--- src/rtl/dff_sync_multi.sv ---
// dff_sync_multi: multi-channel Gray pointer synchroniser with binary decode, change pulses and settle tracking; DFF_SYNC_GRAY_CHECK_EN adds sticky multi-bit-step detection
module dff_sync_multi #(
   parameter int PTR_WIDTH   = 4,
   parameter int SYNC_STAGES = 2,
   parameter int NUM_CH      = 1
) (
   input  logic                        clk,
   input  logic                        rst,
   input  logic [NUM_CH*PTR_WIDTH-1:0] async_gray,
   input  logic                        err_clr,
   output logic [NUM_CH*PTR_WIDTH-1:0] sync_gray,
   output logic [NUM_CH*PTR_WIDTH-1:0] sync_bin,
   output logic                        sync_valid,
   output logic [NUM_CH-1:0]           ptr_chg,
   output logic [NUM_CH-1:0]           gray_err
);
   localparam int W  = NUM_CH*PTR_WIDTH;
   localparam int CW = $clog2(SYNC_STAGES+2);
   typedef enum logic {SETTLE, VALID} state_t;
   logic [W-1:0]      stage_q [SYNC_STAGES];
   logic [W-1:0]      prev_q, bin_q, bin_d;
   logic [NUM_CH-1:0] chg_q, chg_d;
   state_t            state_q;
   logic [CW-1:0]     cnt_q;
   logic              valid_q;
   assign sync_gray  = stage_q[SYNC_STAGES-1];
   assign sync_bin   = bin_q;
   assign sync_valid = valid_q;
   assign ptr_chg    = chg_q;
   // cascaded synchroniser flops, one chain per pointer bit
   always_ff @(posedge clk or posedge rst)
      if (rst)
         for (int i = 0; i < SYNC_STAGES; i++) stage_q[i] <= '0;
      else begin
         stage_q[0] <= async_gray;
         for (int i = 1; i < SYNC_STAGES; i++) stage_q[i] <= stage_q[i-1];
      end
   // Gray decode (each binary bit is the parity of the Gray bits at and above it) and change detection
   always_comb begin
      bin_d = '0;
      chg_d = '0;
      for (int c = 0; c < NUM_CH; c++) begin
         for (int i = 0; i < PTR_WIDTH; i++) bin_d[c*PTR_WIDTH+i] = ^(sync_gray[c*PTR_WIDTH +: PTR_WIDTH] >> i);
         chg_d[c] = valid_q && (sync_gray[c*PTR_WIDTH +: PTR_WIDTH] != prev_q[c*PTR_WIDTH +: PTR_WIDTH]);
      end
   end
   // binary output, change pulse and previous-pointer registers update together
   always_ff @(posedge clk or posedge rst)
      if (rst) begin
         bin_q  <= '0;
         prev_q <= '0;
         chg_q  <= '0;
      end else begin
         bin_q  <= bin_d;
         prev_q <= sync_gray;
         chg_q  <= chg_d;
      end
   // settle FSM: count edges after reset until the chain and decode stage hold real data
   always_ff @(posedge clk or posedge rst)
      if (rst) begin
         state_q <= SETTLE;
         cnt_q   <= '0;
         valid_q <= 1'b0;
      end else if (state_q == SETTLE) begin
         cnt_q <= cnt_q + 1'b1;
         if (cnt_q == CW'(SYNC_STAGES)) begin
            state_q <= VALID;
            valid_q <= 1'b1;
         end
      end
`ifdef DFF_SYNC_GRAY_CHECK_EN
   logic [NUM_CH-1:0] err_q, err_set;
   assign gray_err = err_q;
   // a legal Gray step flips at most one bit between consecutive synchronised samples
   always_comb begin
      err_set = '0;
      for (int c = 0; c < NUM_CH; c++)
         err_set[c] = valid_q && ($countones(sync_gray[c*PTR_WIDTH +: PTR_WIDTH] ^ prev_q[c*PTR_WIDTH +: PTR_WIDTH]) > 1);
   end
   // sticky error flags; a new error in the clear cycle survives the clear
   always_ff @(posedge clk or posedge rst)
      if (rst) err_q <= '0;
      else     err_q <= err_set | (err_q & ~{NUM_CH{err_clr}});
`else
   logic unused_err_clr;
   assign unused_err_clr = err_clr;
   assign gray_err       = '0;
`endif
endmodule

--- config.mk ---
export PLATFORM = asap7
export DESIGN_NAME = dff_sync_multi
export DESIGN_NICKNAME = d
export VERILOG_FILES = /design/src/rtl/dff_sync_multi.sv
export SDC_FILE = /design/constraint.sdc
export NUM_CORES = 1
export LEC_CHECK = 0
export BUFFER_PORTS_ARGS = -buffer_cell BUFx2_ASAP7_75t_R
export CORE_MARGIN = 1
export CORE_UTILIZATION = 55
export CORNER = BC
export CTS_CLUSTER_SIZE = 20
export DETAILED_ROUTE_END_ITERATION = 6
export PLACE_DENSITY_LB_ADDON = 0.15
export SLEW_MARGIN = 10
export SYNTH_ARGS = -nofsm -noshare
export SYNTH_HDL_FRONTEND = slang
export SYNTH_SLANG_ARGS = --single-unit
export TNS_END_PERCENT = 50
--- constraint.sdc ---
# times in ps, capacitances in fF
create_clock -name clk -period 210 [get_ports clk]
set_input_delay 10.5 -clock clk [delete_from_list [all_inputs] [get_ports clk]]
set_output_delay 10.5 -clock clk [all_outputs]
set_load 1 [all_outputs]
Word-level counts from Yosys, hierarchy flattened
Cells that the tools add are included.
W data, S select, Z words.
- flip-flop bits (word level): 21
- latch bits: 0
- memory bits (writable): 0
- ROM bits: 0
- input port bits: 7
- output and inout bits: 11
- word-level logic and storage cells: 20
- memories: 0
- add/sub/neg operators: 1
- $mul: 0
- divide/modulo/power cells: 0
- $lt $le $gt $ge: 0
- eq/ne operators: 2
- shifts and indexed selects: 0
- multiplexer cells: 2
- bitwise operators: 1
- reductions and logical operators: 6
- operator list (cell ; count):
    $reduce_xor A4 Y1 ; 4
    $ne A4 B4 Y1 ; 1
    $add A2 B1 Y2 const B ; 1
    $eq A2 B2 Y1 const B ; 1
    $mux W1 ; 2
    $reduce_and A2 Y1 ; 1
    $logic_and A1 B1 Y1 ; 1
    $not A1 Y1 ; 1

Longest topological paths before layout
Gate-level depths: netlist of run 1.
- word-level depth: 3
- mapped depth: 3

Worst setup path after synthesis of run 1
Ideal clock, no wire load.
- kind: register to register
- start: reg stage_q, in the netlist sync_gray[3]
- end: reg bin_q[0], in the netlist sync_bin[0]
- data arrival time: 111.7 ps
- required time: 194.6 ps
- setup slack: 82.9 ps
- stages on the path, launching flop included: 4
- clock period less this slack: 127.1 ps
- path through: DFFASRHQNx1 -> XOR2x2 -> XNOR2x1 -> XNOR2x1
- word-level cells in the longest chain between the ends: 1
- ends and longest elaborated chain (what ; RTL line ; RTL):
    start, declared ; 20 ; logic [W-1:0] stage_q [SYNC_STAGES];
    $reduce_xor A4 Y1 ; 43 ; for (int i = 0; i < PTR_WIDTH; i++) bin_d[c*PTR_WIDTH+i] = ^(sync_gray[c*PTR_WIDTH +: PTR_WIDTH] >> i);
    via bin_d[0] ; 21 ; logic [W-1:0] prev_q, bin_q, bin_d;
    end signal, assigned ; 54 ; bin_q <= bin_d;
    end, declared ; 21 ;
The timed path passes the listed nets, and every way through them passes these cells.
A chain may end at the register's enable or synchronous reset.

Worst setup path after layout of run 1
- start: reg stage_q, in the netlist sync_gray[2]
- end: reg bin_q[0], in the netlist sync_bin[0]
The elaborated chain is that of the path after synthesis.

==> metrics.csv, run 1 <==
metric,value,unit
io_pins,18,
portBuffers,15,
drv_slew,0,
hpwlAfterDp,97,um
leakagePower,6.36,nW
synth-async-reset-ratio,100,%
cts_buffers,3,
root_buffer,BUFx2,
synth.most_common_cell,DFFASRHQNx1,
yosysWarnings,1,
finish.instance_area,14.6,um^2
grt_pass1_wl,239,um
place_congestion,0.475,
layout-drive-gt1-share,38.5,%
cts_setup_buffers,0,
synth-seq-area-share,69.6,%
track_usage,4.69,%
cts.sinks,20,
ir_drop,5.19,mV
outcome,"complete, no violations",
setup_viol,0,
area_growth,33.9,%
yosys.cell_types.count,13,
gr-total-overflow,0,
dieArea,41.6,um^2
fin_util,77.2,%
nNetsFinal,112,
netlist_area,10.9,um^2
hold_ws,1.41,ps
path_class,reg2reg,
fin_skew,2.75,ps
viasPerCell,4.15,
tritoncts,done,
ant_nets,0,
synthCells,60,
post_cts_resized,0,
cts-hold-fix-buffers,12,
synthFlopType,DFFASRHQNx1,
die_w,6.45,um
synth_top_area_cell,DFFASRHQNx1,
cpMaxStageDelayCell,DFFASRHQNx1,
insertion_delay,33,ps
route.m3.wl,67,um
synthTopCellsByArea,"DFFASRHQNx1, XOR2x2, INVx1",
first_global_vias,542,
drc,0,
synth_xor_area_share,13.5,%
num_vias,564,
critPathMaxStageDelay,53,ps
synth_common_cells,"DFFASRHQNx1, INVx1, BUFx2",
dpl_cell_area,13.3,um^2
fin_crit_sh,63.9,%
rows,16,
hold_viol_final,0,
antenna_cells,0,
path_max_fanout,3,
yosys.area_share.simple,4.15,%
cts_max_level,1,
power,0.000247,W
crit_top_cell,XNOR2x1,
slew_headroom,62.8,%
postSynthAreaPerCell,0.182,um^2
synth_fa_ha_area_share,0,%
holdCritPathClass,in2async,
ys_ff_latch,20,
initial_utilization,57.6,%
final.min_clock_period,134,ps
wirelength,137,um
clk_pin_slew,25,ps
synth_compound_area_share,1.07,%
die_h,6.45,um
wl_m4,14,um
cp_data_required_time,230,ps
p_per_area,17000,nW/um^2
worstPathCellList,"XOR2x2, XNOR2x1, XNOR2x1",
synth_top_cell_area_share,69.6,%
tightestPinTransition,119,ps
start_kind,flop,
tns,0,ps
drv_cap,0,
dr.pass1.iters,3,
rsz0062_at_grt,no,
worstPathArrival,154,ps
cp-end-kind,flop,
synth_comb_area_leader,XOR/XNOR gates,
grt_max_degree,21,
cts_buffer_depth,2,
max_freq,7450,MHz
wl_per_cell,1.01,um
wl_m2,50,um
drt-initial-drc-count,7,
core,18.9,um^2
-- metal layers --
metal / global-route usage (%) / share of wire [%] / vias up
M7: 0 / 0 / -
M6: 0 / 0 / 0
M5: 2.28 / 3.6 / 0
M4: 2.63 / 10 / 7
M3: 8.65 / 49 / 30
M2: 9.81 / 36 / 305
M1: - / - / 222
-- final cells by class --
type / count / area, um^2
Clock buffer: 4 / 0.394
Fill cell: 87 / 4.32
Inverter: 17 / 0.744
Multi-Input combinational cell: 15 / 2.04
Sequential cell: 20 / 7.58
Tap cell: 32 / 0.933
Tie cell: 21 / 0.919
Timing Repair Buffer: 27 / 1.97
-- power breakdown --
group          switching [W]  leakage, nW  total [W]  internal (W)
sequential        0.00000426         2.44   0.000130      0.000125
clock              0.0000420        0.283  0.0000828     0.0000408
combinational      0.0000160         3.63  0.0000348     0.0000189
total              0.0000623         6.36   0.000247      0.000185
-- path summary, 6_finish.rpt --
path                                         from                     end  slack, ps  cells past startpoint
hold / removal                                rst     prev_q[0]$_DFF_PP0_          1                      2
setup / recovery           sync_gray[2]$_DFF_PP0_   sync_bin[0]$_DFF_PP0_         76                      3
max in group asynchronous                     rst       ptr_chg$_DFF_PP0_        188                      2
hold reg to reg              stage_q[7]$_DFF_PP0_  sync_gray[3]$_DFF_PP0_         30                      1
setup reg to reg           sync_gray[2]$_DFF_PP0_   sync_bin[0]$_DFF_PP0_         76                      3
min in group clk                    async_gray[3]    stage_q[7]$_DFF_PP0_          9                      4
-- registers in the layout, indices dropped and copies added (netlist names) --
register / count
stage_q: 4
sync_bin: 4
sync_gray: 4
prev_q: 3
cnt_q: 2
ptr_chg: 1
state_q: 1
sync_valid: 1
-- cells in the final DEF, fill, tap and decap left out --
cell and count:
TIELOx1 1, TIEHIx1 20, OR3x1 1, BUFx8 1
NAND2x1 1, INVx1 17, XOR2x2 5, BUFx2 30
XNOR2x2 2, AND2x2 2, OAI21x1 1, OR4x1 1
XNOR2x1 2, DFFASRHQNx1 20
-- through the flow --
step | setup WS, ps | instances
detailed placement | 79.0 | 120
finish | 75.8 | 136
CTS | 75.3 | 136
global route | 72.9 | 136
floorplan | 82.9 | 79
global placement | 81.0 | 120
-- worst max-delay path: cells and delay by family (launching register included) --
| family | cells | cell delay (ps) |
|---|---|---|
| flip-flops | 1 | 53 |
| XOR/XNOR | 3 | 68 |
-- logic make-up (layout without fill, tap and decap cells) --
group | Yosys count | in the layout
buffers and inverters | 23 | 48
DFF | 20 | 20
xor gates and xnor gates | 9 | 9
and+or+nand+nor | 5 | 5
other | 2 | 21
AOI/OAI and AO/OA | 1 | 1
No activity file was read; power rests on OpenSTA's default activity.
==> inputs of run 2 (changes only) <==
Settings changed: CORE_UTILIZATION 55 to 47.
Clock period 210 ps to 110 ps, I/O delays scaled along.
==> metrics.csv, run 2 (same netlist as run 1, synthesis figures left out) <==
metric,value,unit,change
fin_skew,2.83,ps,was 2.75 ps
layout_common_cells,"BUFx2, DFFASRHQNx1, TIEHIx1",,unchanged
first_global_vias,564,,was 542
antenna_cells,0,,unchanged
initial_utilization,49.9,%,was 57.6%
track_usage,4.24,%,was 4.69%
place_congestion,0.481,,was 0.475
cp-end-kind,flop,,unchanged
portBuffers,15,,unchanged
fin_ws,-18.2,ps,was 75.8 ps
die_w,6.81,um,was 6.45 um
cts_buffers,3,,unchanged
use_m3,9.02,%,was 8.65%
gr-total-overflow,0,,unchanged
holdCritPathClass,in2reg,,was in2async
core,21.8,um^2,was 18.9 um^2
worstPathArrival,149,ps,was 154 ps
drv_cap,0,,unchanged
cp_data_required_time,131,ps,was 230 ps
p_per_area,30700,nW/um^2,was 17000 nW/um^2
path_max_fanout,2,,was 3
tns,-93.0,ps,was 0 ps
clk_pin_slew,24,ps,was 25 ps
dieArea,46.4,um^2,was 41.6 um^2
gr-usage-m4,2.48,%,was 2.63%
layout-drive-gt1-share,47.8,%,was 38.5%
root_buffer,BUFx2,,unchanged
ant_nets,0,,unchanged
wirelength,134,um,was 137 um
area_growth,44.0,%,was 33.9%
insertion_delay,33,ps,about the same
viasPerCell,3.95,,was 4.15
outcome,"complete, but fails checks",,"was complete, no violations"
cts.sinks,20,,unchanged
leakagePower,7.29,nW,was 6.36 nW
drt-initial-drc-count,16,,was 7
use_m2,7.10,%,was 9.81%
path_class,reg2reg,,unchanged
min-delay-start,async_gray[3],,
cts_buffer_depth,2,,unchanged
slew_headroom,86.5,%,was 62.8%
wl_per_cell,0.899,um,was 1.01 um
r2r_slack,-18,ps,was 76 ps
die_h,6.81,um,was 6.45 um
max_freq,7800,MHz,was 7450 MHz
rows,17,,was 16
nNetsFinal,123,,was 112
min_to,stage_q[7]$_DFF_PP0_,,
cts_max_level,1,,unchanged
grt_busiest_layer,M3,,was M2
start_kind,flop,,unchanged
ir_drop,10.6,mV,was 5.19 mV
reg2reg_to,ptr_chg$_DFF_PP0_,,was sync_bin[0]$_DFF_PP0_
hold_depth,4,,
tritoncts,done,,unchanged
hold_viol_final,0,,unchanged
rsz0062_at_grt,yes,,was no
final_cells,149,,was 136
hpwlAfterDp,94.8,um,was 97 um
r2r-start,sync_gray[2]$_DFF_PP0_,,unchanged
setup_viol,7,,was 0
io_pins,18,,unchanged
grt_pass1_wl,233,um,was 239 um
final.min_clock_period,128,ps,was 134 ps
drc,0,,unchanged
layout_commonest_cell,BUFx2,,unchanged
fin_crit_sh,117,%,was 63.9%
tightestPinTransition,43.2,ps,was 119 ps
place_inst,128,,was 120
dr.pass1.iters,2,,was 3
violations,negative setup slack,,
grt_max_degree,21,,unchanged
num_vias,589,,was 564
reg2reg_depth,4,,was 3
drv_slew,0,,unchanged
==> run 2: cell types whose count changed in the layout (fill, tap and decap cells not counted), sizes merged <==
cell and delta:
BUF +11
==> run 2: what timing repair did <==
item,in CTS,in global routing
hold buffers,14,0
gates cloned,0,0
resized for setup,4,4
endpoints found under the setup margin,8,10
setup buffers,2,1
hold endpoints to repair,24,0
pin swaps,1,1
==> run 2: report_power, final <==
part           internal [W]  switching (W)
registers          0.000239     0.00000641
clock network     0.0000778      0.0000797
logic             0.0000446      0.0000338
==> run 2: layout make-up <==
type / count / area [um^2]
clock buffers: 4 / 0.394
fillers: 126 / 6.12
inverters: 17 / 0.802
multi-input cells: 15 / 2.04
flip-flops and latches: 20 / 7.58
well taps: 34 / 0.991
tie cells: 21 / 0.919
repair buffers: 38 / 2.96
==> run 2: per-stage QoR <==
step	hold slack [ps]	utilization, %	setup WS [ps]	instance area [um^2]	power, W
global route	3.09	71.9	-21.9	15.7	0.000497
CTS	3.17	71.3	-17.3	15.5	0.000483
floorplan	-4.47	-	-17.1	11.7	0.000297
finish	4.27	71.9	-18.2	15.7	0.000482
global placement	6.54	63.7	-15.8	13.9	0.000315
detailed placement	6.62	63.7	-17.5	13.9	0.000316
==> run 2: worst max-delay path by stage <==
stage                           startpoint               endpoint  slack (ps)  depth (start not counted)
floorplan           sync_gray[3]$_DFF_PP0_  sync_bin[0]$_DFF_PP0_         -17                          3
global placement    sync_gray[2]$_DFF_PP0_  sync_bin[0]$_DFF_PP0_         -16                          3
detailed placement  sync_gray[2]$_DFF_PP0_  sync_bin[0]$_DFF_PP0_         -18                          3
CTS                 sync_gray[3]$_DFF_PP0_      ptr_chg$_DFF_PP0_         -17                          4
global route        sync_gray[3]$_DFF_PP0_      ptr_chg$_DFF_PP0_         -22                          4
finish              sync_gray[2]$_DFF_PP0_      ptr_chg$_DFF_PP0_         -18                          4
==> run 2: critical path, cell delays in order (launching register included) <==
cell and delay [ps]:
DFFASRHQNx1 48, BUFx3 19, XOR2x2 23, OR4x1 11, AND2x2 14
==> run 2: metal layers <==
| metal | up-vias | wire [um] | share of wire (%) |
|---|---|---|---|
| M1 | 246 | - | - |
| M6 | 0 | 0 | 0 |
| M7 | - | 0 | 0 |
| M5 | 0 | 7 | 5.2 |
| M4 | 11 | 12 | 9.0 |
| M2 | 311 | 42 | 31 |
| M3 | 21 | 72 | 54 |
==> inputs of run 3 (changes only) <==
Settings changed: SKIP_LAST_GASP set to 1.
==> metrics.csv, run 3 (same netlist as run 1, synthesis figures left out) <==
metric,value,unit,change
outcome,"complete, but fails checks",,unchanged
violations,negative setup slack,,unchanged
start_kind,flop,,unchanged
cp-end-kind,flop,,unchanged
io_pins,18,,unchanged
die_w,6.81,um,unchanged
fin_skew,2.83,ps,about the same
wirelength,134,um,unchanged
multiInputGateArea,2.04,um^2,unchanged
gr-usage-m4,2.48,%,unchanged
seq_area,7.58,um^2,unchanged
min-delay-start,async_gray[3],,unchanged
track_usage,4.24,%,unchanged
drt-initial-drc-count,20,,was 16
antenna_cells,0,,unchanged
r2r_slack,-18,ps,about the same
drv_cap,0,,unchanged
path_max_fanout,2,,unchanged
fin_crit_sh,117,%,about the same
drv_slew,0,,unchanged
cts_buffer_depth,2,,unchanged
cts_buffers,3,,unchanged
grt_busiest_layer,M3,,unchanged
place_congestion,0.481,,unchanged
min_to,stage_q[7]$_DFF_PP0_,,unchanged
tightestPinTransition,43.1,ps,was 43.2 ps
insertion_delay,33,ps,about the same
worstPathArrival,149,ps,about the same
nNetsFinal,123,,unchanged
drc,0,,unchanged
fin_util,71.7,%,was 71.9%
cts_max_level,1,,unchanged
gr-total-overflow,0,,unchanged
fillCellCount,126,,unchanged
hold_viol_final,0,,unchanged
final.min_clock_period,128,ps,about the same
die_h,6.81,um,unchanged
portBuffers,15,,unchanged
grt_pass1_wl,233,um,unchanged
slew_headroom,86.5,%,about the same
hpwlAfterDp,94.8,um,unchanged
hold_depth,4,,unchanged
p_per_area,30700,nW/um^2,about the same
dieArea,46.4,um^2,unchanged
layout_common_cells,"BUFx2, DFFASRHQNx1, TIEHIx1",,unchanged
fin_ws,-18.3,ps,was -18.2 ps
use_m2,7.10,%,unchanged
holdCritPathClass,in2reg,,unchanged
max_freq,7800,MHz,about the same
core,21.8,um^2,unchanged
initial_utilization,49.9,%,unchanged
layout-drive-gt1-share,47.0,%,was 47.8%
clk_pin_slew,24,ps,about the same
rows,17,,unchanged
first_global_vias,564,,unchanged
reg2reg_depth,4,,unchanged
cp_data_required_time,131,ps,about the same
layout_commonest_cell,BUFx2,,unchanged
dr.pass1.iters,2,,unchanged
area_growth,43.6,%,was 44.0%
power,0.000481,W,was 0.000482 W
rsz0062_at_grt,yes,,unchanged
viasPerCell,3.95,,unchanged
path_class,reg2reg,,unchanged
use_m3,9.02,%,unchanged
tritoncts,done,,unchanged
ant_nets,0,,unchanged
ir_drop,10.5,mV,was 10.6 mV
setup_viol,7,,unchanged
r2r-start,sync_gray[2]$_DFF_PP0_,,unchanged
grt_max_degree,21,,unchanged
num_vias,589,,unchanged
reg2reg_to,ptr_chg$_DFF_PP0_,,unchanged
wl_per_cell,0.899,um,unchanged
root_buffer,BUFx2,,unchanged
leakagePower,7.20,nW,was 7.29 nW
cts.sinks,20,,unchanged
-- run 3: critical path, stage by stage, from the launching register on --
cell	delay [ps]
DFFASRHQNx1	48
BUFx3	19
XOR2x2	23
OR4x1	11
AND2x2	14
-- run 3: per-layer routing --
metal | routed length (um) | up-vias
M3 | 73 | 21
M1 | - | 246
M7 | 0 | -
M6 | 0 | 0
M2 | 41 | 311
M4 | 12 | 11
M5 | 7 | 0
-- run 3: worst max-delay path by stage --
stage,from,to,slack [ps],cells after the start
after floorplan,sync_gray[3]$_DFF_PP0_,sync_bin[0]$_DFF_PP0_,-17,3
after CTS,sync_gray[3]$_DFF_PP0_,ptr_chg$_DFF_PP0_,-17,4
after detailed placement,sync_gray[2]$_DFF_PP0_,sync_bin[0]$_DFF_PP0_,-18,3
after global placement,sync_gray[2]$_DFF_PP0_,sync_bin[0]$_DFF_PP0_,-16,3
after global routing,sync_gray[3]$_DFF_PP0_,ptr_chg$_DFF_PP0_,-22,4
final,sync_gray[2]$_DFF_PP0_,ptr_chg$_DFF_PP0_,-18,4
-- run 3: repair_timing --
item                                    CTS  global route
endpoints found under the setup margin    8            10
endpoints found under the hold margin    24             0
pin swaps                                 1             1
resized for setup                         2             3
setup buffers                             2             1
hold buffers                             14             0
-- run 3: area by class of cell --
class / count / area share (%)
flip-flops and latches: 20 / 48.5
repair buffers: 38 / 18.7
multi-input cells: 15 / 13.0
well taps: 34 / 6.34
tie cells: 21 / 5.87
inverters: 17 / 5.03
clock buffers: 4 / 2.52
-- run 3: stage by stage --
stage / instance area, um^2 / hold WS (ps) / worst slack, ps / std cells / TNS, ps
floorplan: 11.7 / -4.47 / -17.1 / 79 / -23.1
global placement: 13.9 / 6.54 / -15.8 / 128 / -28.1
detailed placement: 13.9 / 6.62 / -17.5 / 128 / -32.2
CTS: 15.5 / 3.17 / -17.3 / 148 / -102
global route: 15.6 / 3.09 / -21.9 / 149 / -130
finish: 15.6 / 4.26 / -18.3 / 149 / -92.6
-- run 3: report_power, final --
| part | switching [W] | leakage [nW] | internal, W |
|---|---|---|---|
| clock network | 0.0000797 | 0.283 | 0.0000778 |
| registers | 0.00000635 | 2.44 | 0.000239 |
| logic | 0.0000338 | 4.48 | 0.0000440 |
| total | 0.000120 | 7.20 | 0.000361 |
